File: src/rtl/tx_arbiter.sv
// Round-robin arbiter that lets NREQ byte-stream requesters share one UART Sender.
// A granted requester keeps the Sender for a packet: until reqLast, MAX_BURST bytes, or LOCK_IDLE idle cycles.
module tx_arbiter #(
  parameter int unsigned NREQ         = 3,
  parameter int unsigned MAX_BURST    = 16,
  parameter int unsigned BUSY_TIMEOUT = 4,
  parameter int unsigned LOCK_IDLE    = 8
) (
  input  logic              clk,
  input  logic              reset,
  input  logic [NREQ-1:0]   req,
  input  logic [8*NREQ-1:0] reqData,
  input  logic [NREQ-1:0]   reqLast,
  output logic [NREQ-1:0]   reqAck,
  output logic [NREQ-1:0]   grant,
  output logic              doTransmit,
  output logic [7:0]        TxData,
  input  logic              isBusy,
  output logic              txTimeout
);

  localparam int unsigned PTR_W   = (NREQ > 1) ? $clog2(NREQ) : 1;
  localparam int unsigned BURST_W = $clog2(MAX_BURST + 1);
  localparam int unsigned TO_W    = (BUSY_TIMEOUT > 1) ? $clog2(BUSY_TIMEOUT + 1) : 1;
  localparam int unsigned IDLE_W  = (LOCK_IDLE > 1) ? $clog2(LOCK_IDLE + 1) : 1;

  typedef enum logic [1:0] {
    ARB     = 2'd0,
    WAIT_HI = 2'd1,
    WAIT_LO = 2'd2,
    LOCKED  = 2'd3
  } state_e;

  state_e             state_q, state_d;
  logic [PTR_W-1:0]   rr_q, rr_d;
  logic [PTR_W-1:0]   owner_q, owner_d;
  logic [BURST_W-1:0] burst_q, burst_d;
  logic [TO_W-1:0]    to_q, to_d;
  logic [IDLE_W-1:0]  idle_q, idle_d;
  logic               last_q, last_d;
  logic [NREQ-1:0]    ack_q, ack_d;
  logic [NREQ-1:0]    grant_q, grant_d;
  logic               dotx_q, dotx_d;
  logic [7:0]         data_q, data_d;
  logic               tout_q, tout_d;

  logic               sel_found;
  logic [PTR_W-1:0]   sel_idx;
  logic [PTR_W-1:0]   cap_idx;
  logic [7:0]         cap_byte;
  logic [PTR_W-1:0]   owner_next;
  logic               do_cap;
  logic               do_end;
  int unsigned        scan_j;

  // First requesting index at or above rrPtr, wrapping modulo NREQ.
  always_comb begin
    sel_found = 1'b0;
    sel_idx   = '0;
    scan_j    = 0;
    for (int unsigned k = 0; k < NREQ; k++) begin
      scan_j = 32'(rr_q) + k;
      if (scan_j >= NREQ) scan_j = scan_j - NREQ;
      if (!sel_found && req[PTR_W'(scan_j)]) begin
        sel_found = 1'b1;
        sel_idx   = PTR_W'(scan_j);
      end
    end
  end

  // While locked only the owner may be captured.
  always_comb begin
    cap_idx = (state_q == LOCKED) ? owner_q : sel_idx;
  end

  always_comb begin
    cap_byte = '0;
    for (int unsigned i = 0; i < NREQ; i++) begin
      if (cap_idx == PTR_W'(i)) cap_byte = reqData[8*i +: 8];
    end
  end

  assign owner_next = (owner_q == PTR_W'(NREQ - 1)) ? '0 : owner_q + PTR_W'(1);

  always_comb begin
    state_d = state_q;
    rr_d    = rr_q;
    owner_d = owner_q;
    burst_d = burst_q;
    to_d    = to_q;
    idle_d  = idle_q;
    last_d  = last_q;
    ack_d   = '0;
    grant_d = grant_q;
    dotx_d  = 1'b0;
    data_d  = data_q;
    tout_d  = 1'b0;
    do_cap  = 1'b0;
    do_end  = 1'b0;

    unique case (state_q)
      ARB: begin
        do_cap = !isBusy && sel_found;
      end
      WAIT_HI: begin
        if (isBusy) begin
          state_d = WAIT_LO;
          to_d    = '0;
        end else if (to_q == TO_W'(BUSY_TIMEOUT - 1)) begin
          tout_d = 1'b1;
          do_end = 1'b1;
        end else begin
          to_d = to_q + TO_W'(1);
        end
      end
      WAIT_LO: begin
        if (!isBusy) begin
          if (last_q || (burst_q == BURST_W'(MAX_BURST))) begin
            do_end = 1'b1;
          end else begin
            state_d = LOCKED;
            idle_d  = '0;
          end
        end
      end
      LOCKED: begin
        if (req[owner_q]) begin
          idle_d = '0;
          do_cap = !isBusy;
        end else if (idle_q == IDLE_W'(LOCK_IDLE - 1)) begin
          do_end = 1'b1;
        end else begin
          idle_d = idle_q + IDLE_W'(1);
        end
      end
      default: state_d = ARB;
    endcase

    if (do_cap) begin
      data_d           = cap_byte;
      dotx_d           = 1'b1;
      ack_d[cap_idx]   = 1'b1;
      grant_d          = '0;
      grant_d[cap_idx] = 1'b1;
      owner_d          = cap_idx;
      burst_d          = burst_q + BURST_W'(1);
      last_d           = reqLast[cap_idx];
      to_d             = '0;
      state_d          = WAIT_HI;
    end

    // Packet end: release the Sender and hand priority to the next requester.
    if (do_end) begin
      grant_d = '0;
      burst_d = '0;
      rr_d    = owner_next;
      to_d    = '0;
      idle_d  = '0;
      state_d = ARB;
    end
  end

  always_ff @(posedge clk) begin
    if (reset) begin
      state_q <= ARB;
      rr_q    <= '0;
      owner_q <= '0;
      burst_q <= '0;
      to_q    <= '0;
      idle_q  <= '0;
      last_q  <= 1'b0;
      ack_q   <= '0;
      grant_q <= '0;
      dotx_q  <= 1'b0;
      data_q  <= 8'h00;
      tout_q  <= 1'b0;
    end else begin
      state_q <= state_d;
      rr_q    <= rr_d;
      owner_q <= owner_d;
      burst_q <= burst_d;
      to_q    <= to_d;
      idle_q  <= idle_d;
      last_q  <= last_d;
      ack_q   <= ack_d;
      grant_q <= grant_d;
      dotx_q  <= dotx_d;
      data_q  <= data_d;
      tout_q  <= tout_d;
    end
  end

  assign reqAck     = ack_q;
  assign grant      = grant_q;
  assign doTransmit = dotx_q;
  assign TxData     = data_q;
  assign txTimeout  = tout_q;

endmodule

File: config.mk
export PLATFORM = asap7
export DESIGN_NAME = tx_arbiter
export DESIGN_NICKNAME = d
export VERILOG_FILES = /design/src/rtl/tx_arbiter.sv
export SDC_FILE = /design/constraint.sdc
export NUM_CORES = 1
export LEC_CHECK = 0
export BUFFER_PORTS_ARGS = -buffer_cell BUFx2_ASAP7_75t_R
export CORE_UTILIZATION = 50
export CORNER = BC
export CTS_BUF_LIST = BUFx4_ASAP7_75t_R
export DETAILED_ROUTE_END_ITERATION = 8
export PLACE_DENSITY = 0.85
export SYNTH_ARGS = -nofsm -noshare
export SYNTH_HDL_FRONTEND = slang
export SYNTH_SLANG_ARGS = --single-unit
File: constraint.sdc
# times in ps, capacitances in fF
create_clock -name clk -period 184 [get_ports clk]
set_input_delay 27.6 -clock clk [delete_from_list [all_inputs] [get_ports clk]]
set_output_delay 27.6 -clock clk [all_outputs]
set_load 2 [all_outputs]
==> qor.yml, run 1 <==
cts_tree: "built"
crit_start: "owner_q[1]"
synth_nets: 275
netlist_instances: 242
crit_path_end_kind: "flop"
yosysSeqAreaShare: 0.330
drtPass1Iterations: 3
reg2reg_to: "grant[2]"
drv_slew: 0
holdBufCountCts: 0
coreArea_um2: 59.2
critPathLaunchType: "flop"
worst_pin_slew_ps: 41.6
htreeDepth: 2
finalSetupViolCount: 31
wirelength_um: 775
p_int_mw: 0.488
highest_layer: "M5"
drv_cap: 0
avgViaCountPerCell: 6.61
switching_share: 0.310
drt-m2-wl_um: 268
crit_buf_inv: 2
n_antenna_cell: 0
grt_max_degree: 13
skew_ps: 2.54
clockPowerShare: 0.261
drive_gt1_frac: 0.536
synth_commonest_cells: "INVx1 (42), DFFHQNx1 (35), AND2x2 (16), AND3x1 (16), OA21x2 (15)"
wl_m4_um: 73
vias: 2690
violations: "setup timing"
crit_chain: "BUFx3, AND3x1, AO21x2, AO21x2, BUFx3, AND4x1, AO32x1"
numCtsBuffers: 5
critical_path_arrival_ps: 231
m3RoutedLength_um: 400
critPathKind: "flop to flop"
clk_latency_ps: 42
ys_types: 35
power.switching_mw: 0.219
power_frac_comb: 0.292
reg2reg_slack_ps: -13
fillers: 276
crit_cells: 7
fin_crit_ps: 197
rsz0062_at_grt: "true"
drcViolationCount: 0
finalCritPeriodShare: 1.07
cts-root-buf: "BUFx4"
fp-row-count: 28
synth_top_area_cell: "DFFHQNx1"
r2r-start: "owner_q[1]"
place_congestion: 0.564
synth_area_per_cell_um2: 0.128
overflow: 0
grtUsageTotal: 0.0976
die_height_um: 9.86
grt_pass1_wl_mm: 1.24
cts_sinks: 35
ys_async_sr_fraction: 0
clk_path_buf_depth: 2
worst_slack_ps: -12.8
clk_pin_slew_ps: 19
ys_ff_latch: 35
min_path_type: "primary input to flop"
die_area_um2: 97.2
powerDensity_nw_per_um2: 16600
yosysMostFrequentCell: "INVx1"
synth_ff_type: "DFFHQNx1"
ios: 49
grt_pass1_vias: 2671
numPortBuffers: 48
dp_hpwl_um: 555
yosys_warnings: 1
wire_per_inst_um: 1.90
place_area_um2: 39.9
drt_iter0_drc: 49
syn_to_final_growth_pct: 37.8
design_area_um2: 42.6
cp_slowest_cell: "DFFHQNx1"
p_seq_frac: 0.447
die_x_um: 9.86
synth_top_area_frac: 0.330
initial_core_util: 0.522
preCtsSetupSlack_ps: -18.0
peakVddDrop_v: 0.00432
reg2regPathDepth: 7
endpoint: "grant[2]"
ant_nets: 0
outcome: "finished, violations left"
required_ps: 218
synthTopCellsByArea: "DFFHQNx1 (33%), AOI221x1 (6.6%), INVx1 (5.9%)"
critPathMaxStageDelay_ps: 44
fmax_ghz: 5.08
cpLargestDelayFamily: "compound AO/OA/AOI/OAI gates"
synth_area_um2: 30.9
slew_headroom: 0.870
final_hold_viol_count: 0
nets: 383
finalCoreUtilization: 0.719
p_leak_nw: 28.9
path_max_fanout: 5
## through the flow
| step | hold WS (ps) | total power, mW | TNS, ps | std cells |
|---|---|---|---|---|
| floorplan | 24.3 | 0.448 | -307 | 242 |
| global placement | 41.9 | 0.510 | -324 | 383 |
| detailed placement | 42.0 | 0.512 | -402 | 383 |
| CTS | 5.66 | 0.700 | -55.1 | 405 |
| global route | 5.05 | 0.720 | -310 | 407 |
| finish | 4.80 | 0.708 | -205 | 407 |
## cells by family after synthesis
group / share of synthesized area
buffers and inverters: 0.103
and+or+nand+nor: 0.215
xor gates and xnor gates: 0.00519
adders and majority gates: 0.00425
AOI/OAI and AO/OA: 0.343
DFF: 0.330
## power groups by stage
stage	clock network, mW	logic (mW)	registers [mW]
6_report	0.185	0.207	0.316
5_1_grt	0.190	0.214	0.317
4_1_cts	0.184	0.199	0.316
3_5_place_dp	0	0.185	0.327
3_3_place_gp	0	0.183	0.327
2_1_floorplan	0	0.122	0.326
## cell usage in the layout (no fill, tap or decap), types with 3 or more instances in the layout
cell type	netlist	final
BUFx3	2	53
BUFx2	7	48
INVx1	42	41
DFFHQNx1	35	33
AND3x1	16	15
OA21x2	15	15
AND2x2	16	14
OAI21x1	14	14
BUFx6f	4	12
OR3x1	10	10
AOI221x1	10	10
OA211x2	8	8
AO21x1	8	7
NOR2x1	8	7
AOI211x1	6	6
AOI21x1	5	5
NAND2x1	7	5
BUFx4	0	5
AO32x1	4	4
AO31x2	4	4
AND2x4	1	4
OR4x1	3	3
NAND2x2	1	3
AND4x2	3	3
## timing repair
item / 4_1_cts / 5_1_grt
pin swaps: 13 / 14
cloned: 1 / 0
setup buffers: 13 / 2
resized for setup: 7 / 5
setup endpoints to repair: 28 / 29
## worst min path at each step
stage | startpoint | endpoint | slack, ps | cells after the start
floorplan | reset | TxData[0] | 24 | 1
global placement | idle_q[3] | idle_q[3] | 42 | 2
detailed placement | idle_q[3] | idle_q[3] | 42 | 2
CTS | reqLast[1] | last_q | 6 | 3
global route | reqLast[1] | last_q | 5 | 3
finish | reqLast[1] | last_q | 5 | 3
## state kept, by name (all words and copies together), names as in the netlist
| name | count |
|---|---|
| to_q | 3 |
| state_q | 2 |
| rr_q | 2 |
| doTransmit | 1 |
| burst_q | 5 |
| grant | 3 |
| TxData | 8 |
| owner_q | 2 |
| txTimeout | 1 |
| idle_q | 4 |
| reqAck | 3 |
| last_q | 1 |
## worst register-to-register path: cells and delay by family, from the launching register on
family / cells / stage delay (ps)
flip-flops: 1 / 44
AO/OA/AOI/OAI: 3 / 61
AND/OR/NAND/NOR: 2 / 49
buffers and inverters: 2 / 35
## metal layers
layer | vias to the layer above | track usage
M2 | 1412 | 0.207
M3 | 183 | 0.210
M4 | 32 | 0.0225
M5 | 0 | 0.0304
M7 | - | 0
M1 | 1063 | -
M6 | 0 | 0
## final cells by class
class / instances / area (µm²) / area share
flip-flops and latches: 35 / 10.2 / 0.240
clock inverters: 3 / 0.233 / 0.00548
inverters: 43 / 1.92 / 0.0452
repair buffers: 113 / 9.89 / 0.232
clock buffers: 5 / 0.510 / 0.0120
multi-input cells: 152 / 18.2 / 0.426
well taps: 56 / 1.63 / 0.0384
Power figures use the tool's default switching activity.
==> run 2, diff against run 1 <==
- ABC_AREA: unset -> 1
- PLACE_DENSITY: 0.85 -> 0.84
==> qor.yml, run 2 <==
powerDensity_nw_per_um2: 17100
synth_commonest_cells: "INVx1 (55), DFFHQNx1 (35), NAND2x1 (24)"
largest_register_ffs: 8
critPathMaxStageDelay_ps: 43
clk_latency_ps: 41
die_area_um2: 98.0
syn_to_final_growth_pct: 39.7
crit_chain: "BUFx6f, BUFx4f, NOR2x1, NAND2x1, NAND2x1, NOR2x1, AOI21x1, OAI21x1, AOI21x1, BUFx6f, BUFx6f, AOI22x1, AOI21x1"
place_congestion: 0.534
die_height_um: 9.90
grtUsagem2: 0.170
cts_sinks: 35
numPortBuffers: 48
initial_core_util: 0.527
yosysMostFrequentCell: "INVx1"
drv_cap: 0
yosysSeqAreaShare: 0.327
vias: 2665
p_int_mw: 0.513
synth_area_per_cell_um2: 0.115
critical_path_arrival_ps: 250
grt_pass1_vias: 2668
outcome: "finished, violations left"
cp_slowest_cell: "DFFHQNx1"
seq_area_um2: 10.2
fmax_ghz: 4.61
final_hold_viol_count: 0
finalCoreUtilization: 0.736
cts-root-buf: "BUFx4"
final_common_cell: "BUFx2"
slew_headroom: 0.844
power_frac_comb: 0.324
drt_iter0_drc: 35
worst_slack_ps: -33.0
p_leak_nw: 29.3
critPathLaunchType: "flop"
fin_crit_ps: 217
finalNonFillerCells: 444
violations: "setup timing"
cts_tree: "built"
switching_share: 0.313
critPathKind: "flop to flop"
numCtsBuffers: 5
synth_ff_type: "DFFHQNx1"
nets: 420
ant_nets: 0
final_cell_mix: "BUFx2 (58), INVx1 (51), BUFx3 (42)"
crit_path_end_kind: "flop"
drtPass1Iterations: 3
clk_pin_slew_ps: 16
grtUsageTotal: 0.0868
ys_types: 29
hold_path_depth: 3
worst_pin_slew_ps: 49.9
synth_top_area_frac: 0.327
ys_async_sr_fraction: 0
wire_per_inst_um: 1.52
grt_use_m4: 0.0339
dp_hpwl_um: 500
ys_ff_latch: 35
required_ps: 217
yosys_warnings: 1
min_path_type: "primary input to flop"
reg2regPathDepth: 13
skew_ps: 2.40
ios: 49
synthTopCellsByArea: "DFFHQNx1 (33%), AOI21x1 (7.9%), INVx1 (7.7%)"
synth_top_area_cell: "DFFHQNx1"
grt_pass1_wl_mm: 1.11
htreeDepth: 2
overflow: 0
fillers: 275
drcViolationCount: 0
drv_slew: 0
avgViaCountPerCell: 6.00
n_antenna_cell: 0
wirelength_um: 673
synth_area_um2: 31.2
grt.busiest_layer: "M3"
p_seq_frac: 0.434
die_x_um: 9.90
m3_usage: 0.186
finalSetupViolCount: 31
path_max_fanout: 7
fp-row-count: 28
finalCritPeriodShare: 1.18
power.switching_mw: 0.234
coreArea_um2: 59.2
clk_path_buf_depth: 2
rsz0062_at_grt: "true"
clockPowerShare: 0.242
grt_max_degree: 15
drive_gt1_frac: 0.425
synth_nets: 304
multiInputGateArea_um2: 18.3
dp_cells: 412
peakVddDrop_v: 0.00518
netlist_instances: 271
run 2: changes by cell type after synthesis, moves of 8 or more:
| cell | change |
|---|---|
| AOI221x1 | -10 |
| AOI21x1 | +16 |
| OA211x2 | -8 |
| AO21x1 | +14 |
| OR3x1 | -8 |
| NOR2x1 | +15 |
| INVx1 | +13 |
| NAND2x1 | +17 |
run 2: power by group through the flow:
| stage | logic, mW | clock network, mW | registers [mW] |
|---|---|---|---|
| 6_report | 0.242 | 0.180 | 0.324 |
| 5_1_grt | 0.252 | 0.190 | 0.325 |
| 4_1_cts | 0.235 | 0.182 | 0.324 |
| 3_5_place_dp | 0.215 | 0 | 0.334 |
| 3_3_place_gp | 0.212 | 0 | 0.334 |
| 2_1_floorplan | 0.141 | 0 | 0.334 |
run 2: timing repair:
action	4_1_cts	5_1_grt
hold buffers	7	3
pin swaps	16	10
setup buffers	9	4
cloned	1	0
hold endpoints to repair	5	2
setup endpoints to repair	30	33
gates resized for setup	10	4
run 2: critical path, delay by kind of cell, from the launching register on:
kind	cells	cell delay, ps
flops	1	43
buf+inv	4	68
simple gates	4	39
compound gates	5	54
run 2: metal layers:
| metal | wire (µm) | up-vias |
|---|---|---|
| M1 | - | 1104 |
| M2 | 232 | 1370 |
| M3 | 346 | 157 |
| M4 | 68 | 34 |
| M5 | 26 | 0 |
| M6 | 0 | 0 |
| M7 | 0 | - |
run 2: path summary, 6_finish.rpt:
path | slack [ps] | from | to
worst max-delay path | -33 | rr_q[0] | TxData[0]
worst min-delay path | 1 | reqLast[2] | last_q
worst max register to register | -33 | rr_q[0] | TxData[0]
worst min register to register | 43 | idle_q[3] | idle_q[3]
run 2: cell families (layout without fill, tap and decap cells):
logic type | after synthesis | count (layout) | synth area share
compound gates | 69 | 69 | 0.243
xor+xnor | 2 | 2 | 0.0103
buf+inv | 66 | 182 | 0.108
flops | 35 | 35 | 0.327
simple gates | 99 | 100 | 0.311
run 2: metrics by stage:
step	cell area, µm²	total power [mW]	setup TNS (ps)	setup WS (ps)	hold WS (ps)
after global routing	43.6	0.766	-716	-38.7	0.302
final	43.6	0.746	-540	-33.0	1.24
after CTS	42.9	0.741	-482	-33.9	0.270
after detailed placement	40.2	0.548	-692	-37.1	42.5
after global placement	40.2	0.546	-592	-33.2	42.4
after floorplan	31.6	0.475	-564	-39.8	25.5
run 2: cell type report:
| class | instances | area share |
|---|---|---|
| Clock inverter | 2 | 0.00268 |
| Inverter | 60 | 0.0666 |
| Clock buffer | 6 | 0.0141 |
| Tap cell | 56 | 0.0375 |
| Multi-Input combinational cell | 171 | 0.419 |
| Sequential cell | 35 | 0.234 |
| Timing Repair Buffer | 114 | 0.226 |
==> run 3, diff against run 2 <==
- GPL_TIMING_DRIVEN: unset -> 0
- PLACE_DENSITY: 0.84 -> 0.82
- SKIP_LAST_GASP: unset -> 1
- clock period: 184 -> 250 ps (I/O delays scaled with it)
==> qor.yml, run 3 (synthesis results as in run 2) <==
outcome: "complete, no violations"
drtPass1Iterations: 4
drive_gt1_frac: 0.284
peakVddDrop_v: 0.00289
initial_core_util: 0.527
place_congestion: 0.530
vias: 2332
final_cell_mix: "INVx1 (55), BUFx2 (52), DFFHQNx1 (35)"
coreArea_um2: 59.2
grt_pass1_wl_um: 938
required_ps: 281
design_area_um2: 37.3
drt_iter0_drc: 24
avgViaCountPerCell: 6.07
wl_m4_um: 55
skew_ps: 2.40
place_area_um2: 36.3
critPathLaunchType: "flop"
cts-root-buf: "BUFx4"
die_x_um: 9.90
htreeDepth: 2
dp_cells: 375
rsz0062_at_grt: "false"
die_area_um2: 98.0
syn_to_final_growth_pct: 19.4
cts_sinks: 35
cts_tree: "built"
critical_path_arrival_ps: 269
finalCritPeriodShare: 0.952
crit_path_end_kind: "flop"
die_height_um: 9.90
fmax_ghz: 4.20
finalNonFillerCells: 384
ctsResizeCount: 0
slew_headroom: 0.764
m3RoutedLength_um: 256
worst_pin_slew_ps: 75.4
nets: 360
largest_register_ffs: 8
ant_nets: 0
path_max_fanout: 8
wire_per_inst_um: 1.42
fin_hold_ws_ps: 8.27
min_path_type: "primary input to flop"
clk_path_buf_depth: 2
drcViolationCount: 0
overflow: 0
wirelength_um: 546
final_common_cell: "INVx1"
drt-m2-wl_um: 204
finalSetupViolCount: 0
clk_latency_ps: 41
clk_pin_slew_ps: 16
drv_cap: 0
grt_max_degree: 11
critPathKind: "flop to flop"
p_leak_nw: 22.4
numPortBuffers: 48
fp-row-count: 28
grtUsageTotal: 0.0724
ios: 49
grt_pass1_vias: 2320
numCtsBuffers: 5
dp_hpwl_um: 454
reg2reg_slack_ps: 12
fin_crit_ps: 238
drv_slew: 0
n_antenna_cell: 0
final_hold_viol_count: 0
powerDensity_nw_per_um2: 13700
run 3: cell types whose count changed in the layout (fill, tap and decap cells not counted), moves of 2 or more:
cell     before  now
AND2x2       10   12
BUFx4f        3    0
BUFx6f       11    3
INVx1        51   55
NAND2x2       6    0
NAND2x1      19   24
INVx2         7    3
AND2x4        3    1
BUFx3        42    0
BUFx2        58   52
run 3: final timing paths:
kind                                  end        from  cells after the start
worst min register to register    to_q[2]     to_q[2]                      1
worst max register to register  TxData[7]  state_q[0]                     10
worst min-delay path               last_q  reqLast[1]                      3
worst max-delay path            TxData[7]  state_q[0]                     10
run 3: through the flow:
step	setup TNS (ps)	worst slack [ps]	utilization	power (mW)
final	0	12.0	0.629	0.509
after global routing	0	0.382	0.629	0.523
after CTS	0	12.0	0.629	0.512
after detailed placement	-9.89	-4.01	0.614	0.379
after global placement	-6.75	-2.95	0.614	0.377
after floorplan	0	19.4	-	0.345
run 3: metal layers:
layer	global-route usage	vias up	part of all wire
M6	0	0	0
M2	0.143	1201	0.37
M3	0.147	114	0.47
M1	-	983	-
M4	0.0356	34	0.10
M7	0	-	0
M5	0.0289	0	0.053
run 3: power by group:
| group | internal (mW) | total (mW) | leakage [nW] | switching [mW] |
|---|---|---|---|---|
| Clock | 0.0679 | 0.136 | 0.565 | 0.0679 |
| Combinational | 0.0566 | 0.133 | 16.1 | 0.0767 |
| Sequential | 0.230 | 0.240 | 5.72 | 0.00926 |
| Total | 0.355 | 0.509 | 22.4 | 0.154 |
run 3: what timing repair did:
action / 4_1_cts / 5_1_grt
setup buffers: 1 / 0
hold buffers: 0 / 0
setup endpoints to repair: 3 / 0
run 3: worst max-delay path: stages (launching register included):
cell and delay, ps:
DFFHQNx1 50, NOR2x1 23, INVx1 23, NAND3x1 24, INVx2 7, AOI21x1 33, AOI21x1 15, BUFx6f 19
NAND2x1 12, NAND3x1 8, AOI21x1 9
run 3: final cells by class:
cell class | instances | area (µm²)
well taps | 56 | 1.63
clock inverters | 1 | 0.0583
inverters | 60 | 2.80
clock buffers | 7 | 0.714
plain buffers | 6 | 0.583
repair buffers | 49 | 3.65
multi-input cells | 170 | 17.6
flip-flops and latches | 35 | 10.2
fillers | 352 | 21.9
